File: config.mk
export PLATFORM = asap7
export DESIGN_NAME = apb_master_ctrl
export DESIGN_NICKNAME = d
export VERILOG_FILES = /design/src/rtl/apb_master_ctrl.sv
export SDC_FILE = /design/constraint.sdc
export NUM_CORES = 1
export LEC_CHECK = 0
export BUFFER_PORTS_ARGS = -buffer_cell BUFx2_ASAP7_75t_R
export CORE_MARGIN = 1.5
export CORE_UTILIZATION = 50
export CORNER = TC
export CTS_CLUSTER_SIZE = 10
export DETAILED_ROUTE_END_ITERATION = 10
export GPL_TIMING_DRIVEN = 0
export HOLD_SLACK_MARGIN = 10.0
export PLACE_DENSITY = 0.84
export SLEW_MARGIN = 20
export SYNTH_ARGS = -nofsm -noshare
export SYNTH_HDL_FRONTEND = slang
export SYNTH_SLANG_ARGS = --single-unit
File: constraint.sdc
# times in ps, capacitances in fF
create_clock -name PCLK -period 350 [get_ports PCLK]
set_clock_uncertainty 5 [all_clocks]
set_input_delay 70 -clock PCLK [delete_from_list [all_inputs] [get_ports PCLK]]
set_output_delay 70 -clock PCLK [all_outputs]
set_load 1 [all_outputs]
File: src/rtl/apb_master_ctrl.sv
// APB4 requester: turns single command/response transactions into APB transfers
// across NUM_SLV slaves, with address decode, error capture and wait-state timeout.
module apb_master_ctrl #(
  parameter int ADDR_W  = 8,
  parameter int DATA_W  = 32,
  parameter int NUM_SLV = 4,
  parameter int TIMEOUT = 16
) (
  input  logic                        PCLK,
  input  logic                        PRESET,
  input  logic                        cmd_valid,
  output logic                        cmd_ready,
  input  logic                        cmd_write,
  input  logic [ADDR_W-1:0]           cmd_addr,
  input  logic [DATA_W-1:0]           cmd_wdata,
  input  logic [DATA_W/8-1:0]         cmd_strb,
  output logic                        rsp_valid,
  output logic [DATA_W-1:0]           rsp_rdata,
  output logic                        rsp_err,
  output logic                        rsp_timeout,
  output logic [NUM_SLV-1:0]          PSEL,
  output logic                        PENABLE,
  output logic [ADDR_W-1:0]           PADDR,
  output logic                        PWRITE,
  output logic [DATA_W-1:0]           PWDATA,
  output logic [DATA_W/8-1:0]         PSTRB,
  input  logic [NUM_SLV*DATA_W-1:0]   PRDATA,
  input  logic [NUM_SLV-1:0]          PREADY,
  input  logic [NUM_SLV-1:0]          PSLVERR
);

  localparam int STRB_W = DATA_W / 8;
  localparam int SEL_W  = (NUM_SLV > 1) ? $clog2(NUM_SLV) : 0;
  localparam int IDX_W  = (SEL_W > 0) ? SEL_W : 1;
  localparam int IDXP_W = IDX_W + 1;
  localparam int CNT_W  = (TIMEOUT > 0) ? $clog2(TIMEOUT + 1) : 1;
  localparam logic [IDXP_W-1:0] NSLV_L = IDXP_W'(NUM_SLV);
  localparam logic [CNT_W-1:0]  TMO_L  = CNT_W'(TIMEOUT);

  typedef enum logic [1:0] {S_IDLE, S_SETUP, S_ACCESS, S_RESP} state_t;

  state_t              r_state, w_state_nxt;
  logic [CNT_W-1:0]    r_cnt, w_cnt_nxt;
  logic [IDX_W-1:0]    r_idx, w_idx, w_idx_sel;
  logic                w_dec_ok, w_accept;
  logic [NUM_SLV-1:0]  w_onehot;
  logic                w_sel_ready, w_sel_err;
  logic [DATA_W-1:0]   w_sel_rdata;
  logic                w_rsp_err, w_rsp_tmo;
  logic [DATA_W-1:0]   w_rsp_rdata;

  logic                r_cmd_ready, r_rsp_valid, r_rsp_err, r_rsp_tmo, r_penable, r_pwrite;
  logic [DATA_W-1:0]   r_rsp_rdata, r_pwdata;
  logic [NUM_SLV-1:0]  r_psel;
  logic [ADDR_W-1:0]   r_paddr;
  logic [STRB_W-1:0]   r_pstrb;

  // With a single slave there are no select bits; everything maps to slave 0.
  generate
    if (SEL_W > 0) begin : g_idx
      assign w_idx = cmd_addr[ADDR_W-1 -: SEL_W];
    end else begin : g_idx1
      assign w_idx = '0;
    end
  endgenerate

  assign w_dec_ok  = ({1'b0, w_idx} < NSLV_L);
  assign w_idx_sel = w_accept ? w_idx : r_idx;

  always_comb begin
    w_onehot    = '0;
    w_sel_ready = 1'b0;
    w_sel_err   = 1'b0;
    w_sel_rdata = '0;
    for (int i = 0; i < NUM_SLV; i++) begin
      w_onehot[i] = (w_idx_sel == IDX_W'(i));
      if (r_idx == IDX_W'(i)) begin
        w_sel_ready = PREADY[i];
        w_sel_err   = PSLVERR[i];
        w_sel_rdata = PRDATA[i*DATA_W +: DATA_W];
      end
    end
  end

  always_ff @(posedge PCLK) begin
    if (PRESET) begin
      r_state <= S_IDLE;
      r_cnt   <= '0;
    end else begin
      r_state <= w_state_nxt;
      r_cnt   <= w_cnt_nxt;
    end
  end

  always_comb begin
    w_state_nxt = r_state;
    w_cnt_nxt   = '0;
    w_accept    = 1'b0;
    w_rsp_err   = 1'b0;
    w_rsp_tmo   = 1'b0;
    w_rsp_rdata = '0;
    case (r_state)
      S_IDLE: begin
        if (cmd_valid) begin
          w_accept = w_dec_ok;
          if (w_dec_ok) begin
            w_state_nxt = S_SETUP;
          end else begin
            w_state_nxt = S_RESP;
            w_rsp_err   = 1'b1;
          end
        end
      end
      S_SETUP: w_state_nxt = S_ACCESS;
      S_ACCESS: begin
        if (w_sel_ready) begin
          w_state_nxt = S_RESP;
          w_rsp_err   = w_sel_err;
          if (!r_pwrite && !w_sel_err) w_rsp_rdata = w_sel_rdata;
        end else begin
          // A ready on the final allowed cycle takes the branch above, so it wins.
          w_cnt_nxt = r_cnt + 1'b1;
          if ((TIMEOUT != 0) && (w_cnt_nxt == TMO_L)) begin
            w_state_nxt = S_RESP;
            w_rsp_err   = 1'b1;
            w_rsp_tmo   = 1'b1;
          end
        end
      end
      S_RESP:  w_state_nxt = S_IDLE;
      default: w_state_nxt = S_IDLE;
    endcase
  end

  always_ff @(posedge PCLK) begin
    if (PRESET) begin
      r_cmd_ready <= 1'b1;
      r_rsp_valid <= 1'b0;
      r_rsp_err   <= 1'b0;
      r_rsp_tmo   <= 1'b0;
      r_rsp_rdata <= '0;
      r_psel      <= '0;
      r_penable   <= 1'b0;
      r_idx       <= '0;
      r_paddr     <= '0;
      r_pwrite    <= 1'b0;
      r_pwdata    <= '0;
      r_pstrb     <= '0;
    end else begin
      r_cmd_ready <= (w_state_nxt == S_IDLE);
      r_rsp_valid <= (w_state_nxt == S_RESP);
      r_rsp_err   <= (w_state_nxt == S_RESP) && w_rsp_err;
      r_rsp_tmo   <= (w_state_nxt == S_RESP) && w_rsp_tmo;
      r_rsp_rdata <= (w_state_nxt == S_RESP) ? w_rsp_rdata : '0;
      r_psel      <= ((w_state_nxt == S_SETUP) || (w_state_nxt == S_ACCESS)) ? w_onehot : '0;
      r_penable   <= (w_state_nxt == S_ACCESS);
      // Transfer attributes change only on a decoded accept and hold otherwise.
      if (w_accept) begin
        r_idx    <= w_idx;
        r_paddr  <= cmd_addr;
        r_pwrite <= cmd_write;
        r_pwdata <= cmd_write ? cmd_wdata : '0;
        r_pstrb  <= cmd_write ? cmd_strb : '0;
      end
    end
  end

  assign cmd_ready   = r_cmd_ready;
  assign rsp_valid   = r_rsp_valid;
  assign rsp_rdata   = r_rsp_rdata;
  assign rsp_err     = r_rsp_err;
  assign rsp_timeout = r_rsp_tmo;
  assign PSEL        = r_psel;
  assign PENABLE     = r_penable;
  assign PADDR       = r_paddr;
  assign PWRITE      = r_pwrite;
  assign PWDATA      = r_pwdata;
  assign PSTRB       = r_pstrb;

endmodule

After elaboration in Yosys (flattened, before gate mapping)
Cells that the tools add are included.
{"block": "word_totals", "reg_bits": 95, "in_bits": 184, "output_inout_bits": 86, "elab_cells": 72}
{"block": "op_classes", "add_sub_neg": 1, "n_eq_ne": 13, "muxes": 26, "bitwise_logic": 5, "n_reduce_logical": 13}
{"operator": "two-way mux 32 bit", "n": 5}
{"operator": "equality test 2 bit, second input constant", "n": 8}
{"operator": "two-way mux 1 bit", "n": 15}
{"operator": "equality test 2 x 1 -> 1 bit, second input constant", "n": 4}
{"operator": "zero test 2 bit", "n": 4}
{"operator": "two-way mux 2 bit", "n": 4}
{"operator": "one-hot mux 2 bit (4 select lines)", "n": 1}
{"operator": "adder 5 x 1 -> 5 bit, second input constant", "n": 1}
{"operator": "equality test 5 bit, second input constant", "n": 1}
{"operator": "NOT 1 bit", "n": 5}
{"operator": "OR reduction 5 bit", "n": 1}
{"operator": "two-way mux 4 bit", "n": 1}
{"operator": "logical AND 1 bit", "n": 3}
{"operator": "OR reduction 3 bit", "n": 1}
{"operator": "zero test 1 bit", "n": 2}
{"operator": "OR reduction 2 bit", "n": 1}
{"operator": "logical OR 1 bit", "n": 1}

Logic depth before layout (Yosys ltp)
Gate-level depths: netlist of run 1.
{"block": "depth", "ltp_word": 11, "mapped_depth": 7, "ltp_nobuf": 4}

Worst setup path after synthesis of run 1
OpenSTA, ideal clock, no wires.
{"block": "synth_path", "path_kind": "register to register", "from": "register r_idx[0]", "to": "register r_rsp_rdata[10] (netlist: rsp_rdata[10])", "setup_ps": 20.1, "arrival_ps": 219.3, "required_ps": 324.9, "slack_ps": 105.6, "stages_incl_launch_ff": 7, "n_path_buf": 3, "period_less_slack_ps": 244.4, "cell_sequence": "DFFHQNx1 BUFx6f BUFx6f OA211x2 AOI211x1 BUFx3 OA211x2"}
{"block": "synth_via", "elab_chain_cells": 10, "elab_cells_between_ends": 25, "cone_classes": "eq/ne (4); mux (14); bitwise (3); reduce/logical (4)"}
{"item": "from (decl)", "line": "44", "source": "logic [IDX_W-1:0] r_idx, w_idx, w_idx_sel;"}
{"item": "from (signal assigned)", "line": "159", "source": "r_idx <= w_idx;"}
{"item": "zero test 2 bit", "line": "77", "source": "if (r_idx == IDX_W'(i)) begin"}
{"item": "two-way mux 1 bit (4 in series)", "line": "77"}
{"item": "two-way mux 2 bit", "line": "116", "source": "if (w_sel_ready) begin"}
{"item": "one-hot mux 2 bit (4 select lines)", "line": "102", "source": "case (r_state)"}
{"item": "equality test 2 bit", "line": "154", "source": "r_rsp_rdata <= (w_state_nxt == S_RESP) ? w_rsp_rdata : '0;"}
{"item": "NOT 1 bit (no line)"}
{"item": "OR reduction 5 bit (no line)"}
{"item": "to (signal assigned)", "line": "154"}
{"item": "to (decl)", "line": "53", "source": "logic [DATA_W-1:0] r_rsp_rdata, r_pwdata;"}
Several ways; a longest one is shown, not always the timed one.
A chain may end at the register's enable or synchronous reset.

Final worst setup path of run 1
{"block": "layout_path", "from": "register r_idx[1]", "to": "register r_rsp_rdata[25] (netlist: rsp_rdata[25])"}
The elaborated chain is that of the path after synthesis.

==> results.py, run 1 <==
metrics = {
    "worst_setup_path": {
        "critPathLaunchType": "flop",
        "worstPathRequired_ps": 398,
        "regToRegStartpoint": "r_idx[1]",
        "timing.reg2reg.worst_path_depth": 5,
        "slowest_stage": "DFFHQNx1_ASAP7_75t_R",
        "critPathMaxStageDelay_ps": 61,
        "crit_top_cell": "OA211x2_ASAP7_75t_R",
        "reg2reg_setup_slack_ps": 82,
        "critical_path.reg2reg.endpoint": "rsp_rdata[25]",
        "critical_path_peak_fanout": 10,
        "worst-setup-path-type": "flop to flop",
        "cp.arrival_ps": 316,
        "critPathCaptureType": "flop",
        "critPathLaunch": "r_idx[1]",
        "crit_chain": "INVx1 -> OA211x2 -> AOI211x1 -> BUFx3 -> OA211x2",
    },
    "placed_design": {
        "port-buffer-count": 268,
        "gp_routability_congestion": 0.562,
        "dpl-instance-area_sq_um": 95.6,
        "dp.cells": 997,
        "dp_hpwl_microns": 1690,
        "dpl_worst_slack_ps": 76.1,
    },
    "yosys": {
        "postSynthRegisterBits": 95,
        "synth_top_flop_cell": "DFFHQNx1_ASAP7_75t_R",
        "syn-num-nets": 825,
        "synth_area_per_cell_sq_um": 0.115,
        "synth_cells": 641,
        "seq_area_frac_synth": 0.377,
        "yosys.cell_types.count": 28,
        "synth_adder_area_share": 0,
        "synthesis.yosys.warnings": 1,
        "combinational_family_with_the_most_area_after_synthesis": "simple AND/OR/NAND/NOR gates",
        "syn_area_sq_um": 73.5,
        "yosys.area_share.xor_xnor": 0.00655,
        "synth_compound_area_frac": 0.220,
        "asyncSetResetFlopFracSynth": 0,
        "synth-simple-area-share": 0.290,
    },
    "layout": {
        "final_net_count": 1105,
        "areaGrowthSynthToFinish_pct": 32.7,
        "finalInstanceArea_sq_um": 97.4,
        "layout-drive-gt1-share": 0.613,
        "final_std_cells_w_o_fill": 1014,
        "most_frequent_standard_cell_in_the_layout_excluding_fill_and_tap_cells": "BUFx2_ASAP7_75t_R",
        "finalCoreUtilization": 0.678,
        "n_antenna_cell": 0,
        "commonest_non_fill_non_tap_cells_in_the_layout": "310 x BUFx2_ASAP7_75t_R, 177 x AND2x2_ASAP7_75t_R, 103 x AO21x1_ASAP7_75t_R",
    },
    "route": {
        "drt-initial-drc-count": 104,
        "routed_wire_length_microns": 1990,
        "wl_m3_microns": 846,
        "final_antenna_net_count": 0,
        "wl_m4_microns": 189,
        "total_number_of_vias": 6234,
        "post_drt_via_cell_ratio": 6.15,
        "post-route-drc-count": 0,
        "route.layer.m2.wl_microns": 693,
        "drtPass1Iterations": 4,
        "routed_wire_length_per_instance_microns": 1.96,
    },
    "timing": {
        "max_clock_freq_ghz": 3.73,
        "hold_violations": 0,
        "setup_total_negative_slack_ps": 0,
        "min_tclk_post_route_ps": 268,
        "slew-limit-headroom": 0.791,
        "worstMarginPinSlew_ps": 66.9,
        "timing_max_transition_violations_final": 0,
        "post-route-period-util": 0.766,
        "hold-worst-slack_ps": 25.4,
        "setup_repair_after_global_routing_missed_its_margin": "false",
        "final_setup_margin_ps": 82.1,
        "report.final.setup_viol": 0,
    },
    "floorplanning": {
        "coreArea_sq_um": 144,
        "fp.dieArea_sq_um": 229,
        "floorplan.initialDensity": 0.511,
        "floorplan.die.height_microns": 15.1,
        "io_pins": 270,
        "floorplan.die.width_microns": 15.1,
        "row_count": 44,
    },
    "global_routing": {
        "gr-total-overflow": 0,
        "pin_count_of_the_biggest_net_entering_global_routing": 18,
        "grt_pass1_wl_microns": 2980,
        "groute.usage.overall": 0.103,
        "vias_in_the_first_global_route": 6136,
    },
    "power": {
        "power.leakage_nw": 93.2,
        "peak_vdd_ir_v": 0.00254,
        "total_power_mw": 0.773,
        "cell_area_power_density_nw_per_um2": 7930,
    },
    "cts": {
        "cts_setup_buffers": 0,
        "clock_latency_ps": 65,
        "post_cts_hold_buffer_count": 1,
        "clk_path_buf_depth": 2,
        "tritoncts_num_sinks": 95,
        "path_clk_slew_ps": 29,
        "clock_tree_from_tritoncts": "built",
        "clk_root_buffer_cell": "BUFx4_ASAP7_75t_R",
        "cts.repair.resized": 0,
        "cts_buffers": 9,
        "cts-htree-levels": 3,
    },
    "worst_hold_path": {
        "critical_hold_path_startpoint": "PRESET",
        "whs_endpoint": "r_state[0]",
        "hold-path-cell-count": 3,
        "min_path_type": "primary input to flop",
    },
    "status": {
        "outcome": "complete, no violations",
    },
    "job": {
        "max-cap-violations": 0,
    },
}
## critical path, delay by kind of cell, from the launching register on
kind            cells  cell delay (ps)
buf+inv             2               66
compound gates      3              122
flops               1               61
## how the worst max path moves through the flow
stage / endpoint / slack, ps / cells past startpoint
after global routing: rsp_rdata[25] / 69 / 5
final: rsp_rdata[25] / 82 / 5
after detailed placement: rsp_rdata[24] / 76 / 6
after CTS: rsp_rdata[6] / 81 / 5
after floorplan: rsp_rdata[10] / 106 / 6
after global placement: rsp_rdata[24] / 77 / 6
## power breakdown
part	switching [mW]	internal [mW]	leakage (nW)	total, mW
Clock	0.120	0.0611	1.97	0.181
Combinational	0.104	0.139	70.2	0.243
Sequential	0.00560	0.343	21.0	0.348
## synth_stat cells (3+ instances only)
cell                  instances  area [sq um]
OR2x2_ASAP7_75t_R             7         0.612
DFFHQNx1_ASAP7_75t_R         95          27.7
AND3x1_ASAP7_75t_R           41          3.59
NAND2x1_ASAP7_75t_R           3         0.262
INVx1_ASAP7_75t_R            94          4.11
AND4x1_ASAP7_75t_R            4         0.408
OR3x1_ASAP7_75t_R             4         0.350
AOI21x1_ASAP7_75t_R           3         0.350
BUFx3_ASAP7_75t_R             5         0.437
OA211x2_ASAP7_75t_R          42          4.90
AND2x2_ASAP7_75t_R          177          15.5
BUFx2_ASAP7_75t_R            40          2.92
AO21x1_ASAP7_75t_R          103          9.01
OA21x2_ASAP7_75t_R            3         0.306
## metal layers
layer | global-route usage | vias up
M1 | - | 2614
M2 | 0.198 | 3022
M3 | 0.188 | 393
M4 | 0.0431 | 201
M5 | 0.0831 | 2
M6 | 0 | 2
M7 | 0 | -
## logic make-up (layout without fill, tap and decap cells)
| kind of cell | after synthesis | in the layout |
|---|---|---|
| XOR/XNOR | 3 | 3 |
| buffers and inverters | 142 | 427 |
| AO/OA/AOI/OAI | 160 | 160 |
| flip-flops | 95 | 95 |
| AND/OR/NAND/NOR | 241 | 241 |
## registers in the layout (all words and copies together), names as in the netlist, 2 cells and up
name	flops
rsp_rdata	32
PADDR	8
PWDATA	32
r_cnt	5
r_idx	2
r_state	2
PSEL	4
PSTRB	4
## final cells by class
type                            instances  area (sq um)
Sequential cell                        95          27.7
Fill cell                             866          46.3
Multi-Input combinational cell        404          37.9
Buffer                                 47          3.65
Tap cell                               88          2.57
Inverter                               95          4.17
Timing Repair Buffer                  269          19.6
Clock inverter                          6         0.816
Clock buffer                           10         0.991
Power figures use the tool's default switching activity.
==> inputs of run 2 (changes only) <==
Settings changed: CORE_UTILIZATION 50 to 49, PLACE_DENSITY 0.84 to 0.83.
Clock period 350 ps to 276 ps, I/O delays scaled along.
==> run 2 against run 1 <==
Sequential power rose by 27%. Cell count rose by 0.20%. Die area rose by 1.6%. Setup slack got worse by 73 ps. Critical path depth rose by 1. Wire length rose by 3.8%. Total power rose by 36%. Register-to-register slack got worse by 73 ps. First-iteration DRC count rose by 100%. Utilization barely moved. Via count rose by 4.6%. Largest cell class unchanged.
==> results.py, run 2 (synthesized netlist as in run 1, its figures left out) <==
metrics = {
    "timing": {
        "hold-worst-slack_ps": 23.7,
        "min_tclk_post_route_ps": 267,
        "final_setup_margin_ps": 9.32,
        "max_clock_freq_ghz": 3.75,
        "timing_max_transition_violations_final": 0,
        "worstMarginPinSlew_ps": 61.5,
        "hold_violations": 0,
        "report.final.setup_viol": 0,
        "slew-limit-headroom": 0.808,
        "setup_repair_after_global_routing_missed_its_margin": "false",
        "setup_total_negative_slack_ps": 0,
        "post-route-period-util": 0.966,
    },
    "layout": {
        "final_std_cells_w_o_fill": 1016,
        "fillers": 882,
        "most_frequent_standard_cell_in_the_layout_excluding_fill_and_tap_cells": "BUFx2_ASAP7_75t_R",
        "final_net_count": 1107,
        "layout-drive-gt1-share": 0.615,
        "commonest_non_fill_non_tap_cells_in_the_layout": "311 x BUFx2_ASAP7_75t_R, 177 x AND2x2_ASAP7_75t_R, 103 x AO21x1_ASAP7_75t_R",
        "areaGrowthSynthToFinish_pct": 33.9,
        "n_antenna_cell": 0,
    },
    "route": {
        "drtPass1Iterations": 6,
        "final_antenna_net_count": 0,
        "drt-initial-drc-count": 210,
        "routed_wire_length_microns": 2070,
        "post_drt_via_cell_ratio": 6.42,
        "post-route-drc-count": 0,
        "routed_wire_length_per_instance_microns": 2.03,
        "total_number_of_vias": 6522,
    },
    "global_routing": {
        "groute.usage.overall": 0.106,
        "gr-total-overflow": 0,
        "grt_pass1_wl_microns": 3060,
        "pin_count_of_the_biggest_net_entering_global_routing": 17,
        "vias_in_the_first_global_route": 6169,
    },
    "cts": {
        "clock_latency_ps": 67,
        "cts_buffers": 9,
        "clk_path_buf_depth": 2,
        "path_clk_slew_ps": 30,
        "cts-htree-levels": 3,
        "tritoncts_num_sinks": 95,
        "cts_setup_buffers": 0,
        "clock_tree_from_tritoncts": "built",
        "clk_root_buffer_cell": "BUFx4_ASAP7_75t_R",
    },
    "power": {
        "power.leakage_nw": 94.5,
        "cell_area_power_density_nw_per_um2": 10700,
        "peak_vdd_ir_v": 0.00472,
        "total_power_mw": 1.05,
    },
    "placed_design": {
        "dp.cells": 997,
        "port-buffer-count": 268,
        "dpl_worst_slack_ps": 6.33,
        "dp_hpwl_microns": 1710,
        "gp_routability_congestion": 0.565,
    },
    "worst_setup_path": {
        "cp.arrival_ps": 317,
        "critPathLaunchType": "flop",
        "timing.reg2reg.worst_path_depth": 6,
        "crit_chain": "BUFx6f -> BUFx6f -> OA211x2 -> AOI211x1 -> BUFx3 -> OA211x2",
        "critPathMaxStageDelay_ps": 57,
        "worst-setup-path-type": "flop to flop",
        "reg2reg_setup_slack_ps": 9,
        "critPathCaptureType": "flop",
        "worstPathRequired_ps": 327,
        "critical_path_peak_fanout": 10,
        "cp.buffers_inverters": 3,
        "slowest_stage": "DFFHQNx1_ASAP7_75t_R",
        "critical_path.top_delay_family": "compound AO/OA/AOI/OAI gates",
        "regToRegStartpoint": "r_idx[0]",
        "critical_path.reg2reg.endpoint": "rsp_rdata[15]",
    },
    "floorplanning": {
        "coreArea_sq_um": 145,
        "io_pins": 270,
        "row_count": 44,
        "floorplan.initialDensity": 0.507,
        "floorplan.die.height_microns": 15.2,
        "fp.dieArea_sq_um": 232,
        "floorplan.die.width_microns": 15.2,
    },
    "worst_hold_path": {
        "min_path_type": "primary input to flop",
        "whs_endpoint": "r_state[0]",
        "hold-path-cell-count": 4,
        "critical_hold_path_startpoint": "PRESET",
    },
    "job": {
        "max-cap-violations": 0,
    },
    "status": {
        "outcome": "complete, no violations",
    },
}
## run 2: cell count changes in the layout (fill, tap and decap cells not counted), sizes merged
cell / delta
INV: -2
BUF: +4
## run 2: cell type report
class / count / area [sq um] / area share
plain buffers: 47 / 3.65 / 0.0371
repair buffers: 271 / 19.8 / 0.201
flip-flops and latches: 95 / 27.7 / 0.282
clock buffers: 12 / 2.00 / 0.0203
multi-input cells: 404 / 37.9 / 0.386
clock inverters: 4 / 0.539 / 0.00549
well taps: 88 / 2.57 / 0.0261
inverters: 95 / 4.18 / 0.0426
## run 2: report_power, final
group / internal (mW) / switching, mW / total [mW] / leakage (nW)
clock network: 0.153 / 0.146 / 0.299 / 3.19
logic: 0.177 / 0.134 / 0.311 / 70.4
registers: 0.435 / 0.00721 / 0.442 / 21.0
total: 0.764 / 0.287 / 1.05 / 94.5
## run 2: worst max-delay path by stage
stage | startpoint | slack, ps | endpoint | cells past startpoint
floorplan | r_idx[0] | 32 | rsp_rdata[10] | 6
global placement | r_idx[1] | 6 | rsp_rdata[15] | 5
detailed placement | r_idx[1] | 6 | rsp_rdata[15] | 5
CTS | r_idx[1] | 6 | rsp_rdata[15] | 5
global route | r_idx[0] | 2 | rsp_rdata[15] | 6
finish | r_idx[0] | 9 | rsp_rdata[15] | 6
## run 2: what timing repair did
action                                  CTS  global route
hold buffers                              3             0
resized for setup                         0             1
endpoints found under the hold margin     2             0
endpoints found under the setup margin    0            30
## run 2: through the flow
stage	util	instance area, sq um
after floorplan	-	73.5
after global placement	0.659	95.6
after detailed placement	0.659	95.6
after CTS	0.678	98.3
after global routing	0.678	98.3
final	0.678	98.3
## run 2: routing by layer
metal	vias up	track usage	share of wire	wire (microns)
M4	210	0.0414	0.10	207
M5	2	0.0851	0.14	282
M3	458	0.193	0.43	879
M2	3234	0.207	0.34	697
M1	2618	-	-	-
M6	0	0	0	0
M7	-	0	0	0
## run 2: worst register-to-register path, stage by stage, from the launching register on
cell                  delay (ps)
DFFHQNx1_ASAP7_75t_R          57
BUFx6f_ASAP7_75t_R            26
BUFx6f_ASAP7_75t_R            24
OA211x2_ASAP7_75t_R           41
AOI211x1_ASAP7_75t_R          36
BUFx3_ASAP7_75t_R             36
OA211x2_ASAP7_75t_R           31
